### src/rtl/jtag_tap_responder.sv
// -----------------------------------------------------------------------------
// jtag_tap_responder
// TAP-side JTAG responder used to exercise the board-level stimulus sequencer
// without the ASIC attached. It follows the IEEE 1149.1 TAP state machine,
// decodes a 4-bit IR, and drives tdo with IDCODE, debug response data or the
// bypass bit. Every shifted DR payload is captured and reported when the scan
// passes through Update-DR.
//
// Ports
//   jtag_clk_i   TCK, all sampling on the rising edge
//   rst_n        asynchronous active-low reset
//   trstn        asynchronous active-low TAP reset (same effect as rst_n)
//   tms, tdi     TAP inputs
//   resp_data_i  DR payload loaded at Capture-DR when IR == DBG_IR
//   tdo          registered test data out
//   tap_state    current TAP state (IEEE encoding)
//   ir_o         current instruction
//   dr_valid     one-cycle pulse after Update-DR
//   dr_data      captured tdi bits, bit 0 = first shifted bit
//   dr_len       captured bit count, saturates at DR_MAX
//   dr_ir        instruction active for the reported DR
//   dr_overflow  more than DR_MAX bits were shifted
// -----------------------------------------------------------------------------
module jtag_tap_responder #(
    parameter int                  IR_WIDTH  = 4,
    parameter int                  DR_MAX    = 64,
    parameter logic [31:0]         IDCODE    = 32'h1000_0001,
    parameter logic [IR_WIDTH-1:0] IDCODE_IR = 4'h2,
    parameter logic [IR_WIDTH-1:0] DBG_IR    = 4'h8,
    parameter logic [IR_WIDTH-1:0] BYPASS_IR = 4'hF
) (
    input  logic                jtag_clk_i,
    input  logic                rst_n,
    input  logic                trstn,
    input  logic                tms,
    input  logic                tdi,
    input  logic [DR_MAX-1:0]   resp_data_i,
    output logic                tdo,
    output logic [3:0]          tap_state,
    output logic [IR_WIDTH-1:0] ir_o,
    output logic                dr_valid,
    output logic [DR_MAX-1:0]   dr_data,
    output logic [7:0]          dr_len,
    output logic [IR_WIDTH-1:0] dr_ir,
    output logic                dr_overflow
);

    localparam logic [3:0] ST_TLR   = 4'hF;
    localparam logic [3:0] ST_RTI   = 4'hC;
    localparam logic [3:0] ST_SELDR = 4'h7;
    localparam logic [3:0] ST_CAPDR = 4'h6;
    localparam logic [3:0] ST_SHDR  = 4'h2;
    localparam logic [3:0] ST_EX1DR = 4'h1;
    localparam logic [3:0] ST_PSDR  = 4'h3;
    localparam logic [3:0] ST_EX2DR = 4'h0;
    localparam logic [3:0] ST_UPDR  = 4'h5;
    localparam logic [3:0] ST_SELIR = 4'h4;
    localparam logic [3:0] ST_CAPIR = 4'hE;
    localparam logic [3:0] ST_SHIR  = 4'hA;
    localparam logic [3:0] ST_EX1IR = 4'h9;
    localparam logic [3:0] ST_PSIR  = 4'hB;
    localparam logic [3:0] ST_EX2IR = 4'h8;
    localparam logic [3:0] ST_UPIR  = 4'hD;

    localparam logic [7:0]        DR_MAX_C   = 8'(DR_MAX);
    localparam logic [DR_MAX-1:0] IDCODE_EXT = {{(DR_MAX-32){1'b0}}, IDCODE};

    // Either reset input clears the whole responder.
    logic arst_n_s;
    assign arst_n_s = rst_n & trstn;

    logic [3:0]          state_q, state_d;
    logic [IR_WIDTH-1:0] ir_q, ir_d;
    logic [IR_WIDTH-1:0] ir_shift_q, ir_shift_d;
    logic [DR_MAX-1:0]   dr_shift_q, dr_shift_d;
    logic                bypass_q, bypass_d;
    logic [DR_MAX-1:0]   cap_buf_q, cap_buf_d;
    logic [7:0]          cnt_q, cnt_d;
    logic                ovf_q, ovf_d;
    logic                tdo_q, tdo_d;
    logic                dr_valid_q, dr_valid_d;
    logic [DR_MAX-1:0]   dr_data_q, dr_data_d;
    logic [7:0]          dr_len_q, dr_len_d;
    logic [IR_WIDTH-1:0] dr_ir_q, dr_ir_d;
    logic                dr_ovf_q, dr_ovf_d;
    logic                sel_idcode_s, sel_dbg_s, sel_bypass_s;

    // Undefined opcodes fall through to the bypass path.
    assign sel_idcode_s = (ir_q == IDCODE_IR);
    assign sel_dbg_s    = (ir_q == DBG_IR);
    assign sel_bypass_s = (ir_q == BYPASS_IR) || !(sel_idcode_s || sel_dbg_s);

    // TAP controller next-state on tms.
    always_comb begin
        state_d = ST_TLR;
        case (state_q)
            ST_TLR:   state_d = tms ? ST_TLR   : ST_RTI;
            ST_RTI:   state_d = tms ? ST_SELDR : ST_RTI;
            ST_SELDR: state_d = tms ? ST_SELIR : ST_CAPDR;
            ST_CAPDR: state_d = tms ? ST_EX1DR : ST_SHDR;
            ST_SHDR:  state_d = tms ? ST_EX1DR : ST_SHDR;
            ST_EX1DR: state_d = tms ? ST_UPDR  : ST_PSDR;
            ST_PSDR:  state_d = tms ? ST_EX2DR : ST_PSDR;
            ST_EX2DR: state_d = tms ? ST_UPDR  : ST_SHDR;
            ST_UPDR:  state_d = tms ? ST_SELDR : ST_RTI;
            ST_SELIR: state_d = tms ? ST_TLR   : ST_CAPIR;
            ST_CAPIR: state_d = tms ? ST_EX1IR : ST_SHIR;
            ST_SHIR:  state_d = tms ? ST_EX1IR : ST_SHIR;
            ST_EX1IR: state_d = tms ? ST_UPIR  : ST_PSIR;
            ST_PSIR:  state_d = tms ? ST_EX2IR : ST_PSIR;
            ST_EX2IR: state_d = tms ? ST_UPIR  : ST_SHIR;
            ST_UPIR:  state_d = tms ? ST_SELDR : ST_RTI;
            default:  state_d = ST_TLR;
        endcase
    end

    // Per-state datapath actions, keyed on the state held before the edge.
    always_comb begin
        ir_d       = ir_q;
        ir_shift_d = ir_shift_q;
        dr_shift_d = dr_shift_q;
        bypass_d   = bypass_q;
        cap_buf_d  = cap_buf_q;
        cnt_d      = cnt_q;
        ovf_d      = ovf_q;
        tdo_d      = 1'b0;
        dr_valid_d = 1'b0;
        dr_data_d  = dr_data_q;
        dr_len_d   = dr_len_q;
        dr_ir_d    = dr_ir_q;
        dr_ovf_d   = dr_ovf_q;
        case (state_q)
            ST_TLR: begin
                ir_d = IDCODE_IR;
            end
            ST_CAPIR: begin
                ir_shift_d = {{(IR_WIDTH-2){1'b0}}, 2'b01};
            end
            ST_SHIR: begin
                tdo_d      = ir_shift_q[0];
                ir_shift_d = {tdi, ir_shift_q[IR_WIDTH-1:1]};
            end
            ST_UPIR: begin
                ir_d = ir_shift_q;
            end
            ST_CAPDR: begin
                if (sel_idcode_s) begin
                    dr_shift_d = IDCODE_EXT;
                end else if (sel_dbg_s) begin
                    dr_shift_d = resp_data_i;
                end else begin
                    dr_shift_d = '0;
                end
                bypass_d  = 1'b0;
                cap_buf_d = '0;
                cnt_d     = 8'd0;
                ovf_d     = 1'b0;
            end
            ST_SHDR: begin
                if (sel_bypass_s) begin
                    tdo_d    = bypass_q;
                    bypass_d = tdi;
                end else begin
                    tdo_d      = dr_shift_q[0];
                    dr_shift_d = {1'b0, dr_shift_q[DR_MAX-1:1]};
                end
                // Buffer is cleared at capture, so OR-ing in the new bit is safe.
                if (cnt_q < DR_MAX_C) begin
                    cap_buf_d = cap_buf_q | ({{(DR_MAX-1){1'b0}}, tdi} << cnt_q);
                    cnt_d     = cnt_q + 8'd1;
                end else begin
                    ovf_d = 1'b1;
                end
            end
            ST_UPDR: begin
                dr_data_d  = cap_buf_q;
                dr_len_d   = cnt_q;
                dr_ir_d    = ir_q;
                dr_ovf_d   = ovf_q;
                dr_valid_d = 1'b1;
            end
            default: begin
                tdo_d      = 1'b0;
                dr_valid_d = 1'b0;
            end
        endcase
    end

    // State and datapath registers, cleared by either asynchronous reset.
    always_ff @(posedge jtag_clk_i or negedge arst_n_s) begin
        if (!arst_n_s) begin
            state_q    <= ST_TLR;
            ir_q       <= IDCODE_IR;
            ir_shift_q <= '0;
            dr_shift_q <= '0;
            bypass_q   <= 1'b0;
            cap_buf_q  <= '0;
            cnt_q      <= 8'd0;
            ovf_q      <= 1'b0;
            tdo_q      <= 1'b0;
            dr_valid_q <= 1'b0;
            dr_data_q  <= '0;
            dr_len_q   <= 8'd0;
            dr_ir_q    <= '0;
            dr_ovf_q   <= 1'b0;
        end else begin
            state_q    <= state_d;
            ir_q       <= ir_d;
            ir_shift_q <= ir_shift_d;
            dr_shift_q <= dr_shift_d;
            bypass_q   <= bypass_d;
            cap_buf_q  <= cap_buf_d;
            cnt_q      <= cnt_d;
            ovf_q      <= ovf_d;
            tdo_q      <= tdo_d;
            dr_valid_q <= dr_valid_d;
            dr_data_q  <= dr_data_d;
            dr_len_q   <= dr_len_d;
            dr_ir_q    <= dr_ir_d;
            dr_ovf_q   <= dr_ovf_d;
        end
    end

    assign tdo         = tdo_q;
    assign tap_state   = state_q;
    assign ir_o        = ir_q;
    assign dr_valid    = dr_valid_q;
    assign dr_data     = dr_data_q;
    assign dr_len      = dr_len_q;
    assign dr_ir       = dr_ir_q;
    assign dr_overflow = dr_ovf_q;

endmodule

### config.mk
export PLATFORM = asap7
export DESIGN_NAME = jtag_tap_responder
export DESIGN_NICKNAME = d
export VERILOG_FILES = /design/src/rtl/jtag_tap_responder.sv
export SDC_FILE = /design/constraint.sdc
export NUM_CORES = 1
export LEC_CHECK = 0
export BUFFER_PORTS_ARGS = -buffer_cell BUFx2_ASAP7_75t_R
export CORE_MARGIN = 1.2
export CORE_UTILIZATION = 53
export CORNER = BC
export CTS_BUF_LIST = BUFx16f_ASAP7_75t_R
export CTS_CLUSTER_DIAMETER = 30
export CTS_CLUSTER_SIZE = 40
export DETAILED_ROUTE_END_ITERATION = 8
export PLACE_DENSITY = 0.79
export SLEW_MARGIN = 0
export SYNTH_ARGS = -nofsm -noshare
export SYNTH_HDL_FRONTEND = slang
export SYNTH_SLANG_ARGS = --single-unit
### constraint.sdc
# times in ps, capacitances in fF
create_clock -name jtag_clk_i -period 290 [get_ports jtag_clk_i]
set_input_delay 14.5 -clock jtag_clk_i [delete_from_list [all_inputs] [get_ports jtag_clk_i]]
set_output_delay 14.5 -clock jtag_clk_i [all_outputs]
set_load 1 [all_outputs]
==> metrics.md <==
| Metric | Value |
|---|---|
| First-pass detailed-route iteration total | 5 |
| Final Wtd Congestion | between 0.5 and 0.6 |
| Final hold violations | 2 |
| Mean post-synth cell area | around 0.16 um2 |
| Synth Register Bits | 229 |
| Worst-path clk slew | 22 ps |
| Most frequent cells in the layout | 293 x BUFx2, 229 x DFFASRHQNx1, 229 x TIEHIx1 |
| Core Footprint | 283 um2 |
| CP arrival | 295 ps |
| Post-Place Cell Area | 176 um2 |
| Setup bufs post-CTS | 0 |
| Vias in the first global route | 9,995 |
| Rows | 62 |
| CTS Buffer Depth | 3 |
| Hold/Removal Path Class | in2async |
| Area grow syn2layout | 23.8% |
| Routed wire per std cell | 1.93 um |
| Max Freq | 4.04 GHz |
| Die width | between 15 and 20 um |
| Hold_ws | -1.78 ps |
| CP Max Fanout | between 60 and 70 |
| I/O pin cnt | 156 |
| Min Tclk post-route | 248 ps |
| Reg-to-Reg Start | tap_state[3] |
| Iteration-0 DRC Markers | 454 |
| Synth Cell Area | 153 um2 |
| Slew of the pin with the lowest slew margin | 147 ps |
| Syn Inst Count | 980 |
| Pwr Density | 27,400 mW/mm2 |
| CTS buffer count | 9 |
| Total power | 5.18 mW |
| Inserted Diodes | 0 |
| CP Capture Point | dr_shift_q[48] |
| CTS root buf | BUFx16f |
| Nets | 1,540 |
| All-Layer GR Usage | about a tenth |
| Global-route wire length before repair | 4920 um |
| Skew-Pair Late Insertion Delay | a little under 60 ps |
| Clock Skew | 10.8 ps |
| Full die area | 375 um2 |
| Reg2reg path depth | 7 |
| Vias post-DR | between 10,000 and 15,000 |
| Slew margin rel. | between 50 and 60% |
| Starting Density | 54.0% |
| WP data required | 338 ps |
| Routed vias/inst | 6.73 |
| Critical R2R Capture | dr_shift_q[48] |
| Nature of the critical path endpoint | flip-flop |
| DRC Markers | 0 |
| Slew Viols, Final | 0 |
| Pleak | 84.2 nW |
| Antenna-violating nets left | 0 |
| Tcrit/Tclk final | 85.4% |
| WS Path Type | reg2reg |
| Setup_tns | 0 ps |
| H-tree levels | 1 |
| Critical Path Source Type | flip-flop |
| Synth warn | 1 |
| Commonest non-fill, non-tap cell in the layout | BUFx2 |
| # setup viols final | 0 |
| Max-cap viol count | 0 |
| Total grt overflow | 0 |
| Failing checks | negative hold slack |
| CTS Sinks | about 230 |
| FF-to-FF setup slack | 42 ps |
| Routed wire length | 3070 um |
| Finished layout cell area | 189 um2 |
| Share of layout cells above drive strength 1 | 38.8% |
| RSZ-0062 raised after global routing | no |
| Worst ir drop on vdd | 0.00926 V |
| Critical Path Start | tap_state[3] |
| Post-DP HPWL | 2080 um |
| Distinct cells, synth | 31 |
| Status | finished with violations |
| Largest net degree at the start of global routing | 65 |
| CTS tree | built |
| Sequential area share after synthesis | a little under three fifths |
| Port Buf Inserts | 155 |
| Die Y | just under 20 um |
==> per-stage QoR <==
step	utilization, %	instances	setup slack [ps]
after CTS	66.8	1594	49.3
after global placement	62.1	1446	56.8
after detailed placement	62.1	1446	53.4
after floorplan	-	1208	76.0
final	66.8	1594	42.3
after global routing	66.8	1594	36.6
==> flip-flops by register name, indices dropped and copies added (netlist names), 4 cells and up <==
| name | count |
|---|---|
| tap_state | 4 |
| dr_len | 8 |
| dr_shift_q | 64 |
| dr_data | 64 |
| ir_shift_q | 4 |
| cap_buf_q | 64 |
| cnt_q | 8 |
| dr_ir | 4 |
| ir_o | 4 |
==> synthesized netlist by cell type <==
library cell	count	area, um2
DFFASRHQNx1	229	86.8
OA21x2	208	21.2
INVx1	157	6.87
NAND2x1	92	8.05
NOR2x1	69	6.04
BUFx2	62	4.52
AO221x1	61	8.89
AO21x1	15	1.31
AND2x2	13	1.14
AND3x1	11	0.962
OR4x1	9	0.919
OAI21x1	6	0.700
OR3x1	6	0.525
AOI21x1	5	0.583
OR2x2	5	0.437
OR5x1	4	0.467
AND4x1	3	0.306
AO32x1	3	0.350
BUFx3	3	0.262
BUFx6f	3	0.437
OA211x2	3	0.350
INVx2	2	0.117
OR3x2	2	0.204
XNOR2x2	2	0.321
AO22x1	1	0.131
AO33x2	1	0.146
INVx5	1	0.102
INVx8	1	0.146
NAND3x1	1	0.160
TIEHIx1	1	0.0437
XOR2x2	1	0.160
==> final cells by class <==
class / count / area (um2)
Fill cell: 1367 / 94.0
Sequential cell: 229 / 86.8
Multi-Input combinational cell: 521 / 53.5
Timing Repair Buffer: 320 / 24.7
Tie cell: 229 / 10.0
Inverter: 161 / 7.23
Tap cell: 124 / 3.62
Clock buffer: 9 / 2.89
Clock inverter: 1 / 0.321
==> kinds of logic after synthesis <==
family | share of synthesized area [%]
compound gates | 22.1
flops | 56.9
xor+xnor | 0.315
simple gates | 12.6
buf+inv | 8.16
other cells | 0.0286
==> routing by layer <==
| layer | vias to the layer above | track usage [%] | routed length, um |
|---|---|---|---|
| M4 | 103 | 2.07 | 341 |
| M3 | 775 | 21.4 | 1600 |
| M6 | 0 | 0 | 0 |
| M7 | - | 0 | 0 |
| M2 | 5893 | 23.4 | 1050 |
| M5 | 0 | 1.55 | 86 |
| M1 | 3954 | - | - |
==> worst min path at each step <==
| stage | cells after the start | slack (ps) | endpoint | from |
|---|---|---|---|---|
| after detailed placement | 2 | 33 | dr_shift_q[63] | resp_data_i[63] |
| final | 3 | -2 | ir_shift_q[0] | trstn |
| after floorplan | 1 | 17 | tap_state[2] | tms |
| after global placement | 2 | 32 | dr_shift_q[63] | resp_data_i[63] |
| after global routing | 3 | 0.8 | ir_shift_q[0] | trstn |
| after CTS | 3 | 0.3 | ir_shift_q[0] | trstn |
==> timing repair <==
action	in CTS	in global routing
resized for setup	0	0
endpoints found under the hold margin	90	0
setup endpoints to repair	0	0
hold buffers	138	0
==> worst max-delay path: stages (launching register included) <==
cell	delay, ps
DFFASRHQNx1	78
INVx8	11
OR3x1	24
BUFx3	19
AO21x1	19
BUFx6f	22
AO221x1	33
OA21x2	13
==> power breakdown <==
| part | total [mW] | internal (mW) | switching (mW) |
|---|---|---|---|
| Combinational | 2.25 | 1.20 | 1.05 |
| Clock | 0.660 | 0.293 | 0.367 |
| Sequential | 2.27 | 1.96 | 0.317 |
| Total | 5.18 | 3.45 | 1.73 |
(Power assumes the default switching activity.)
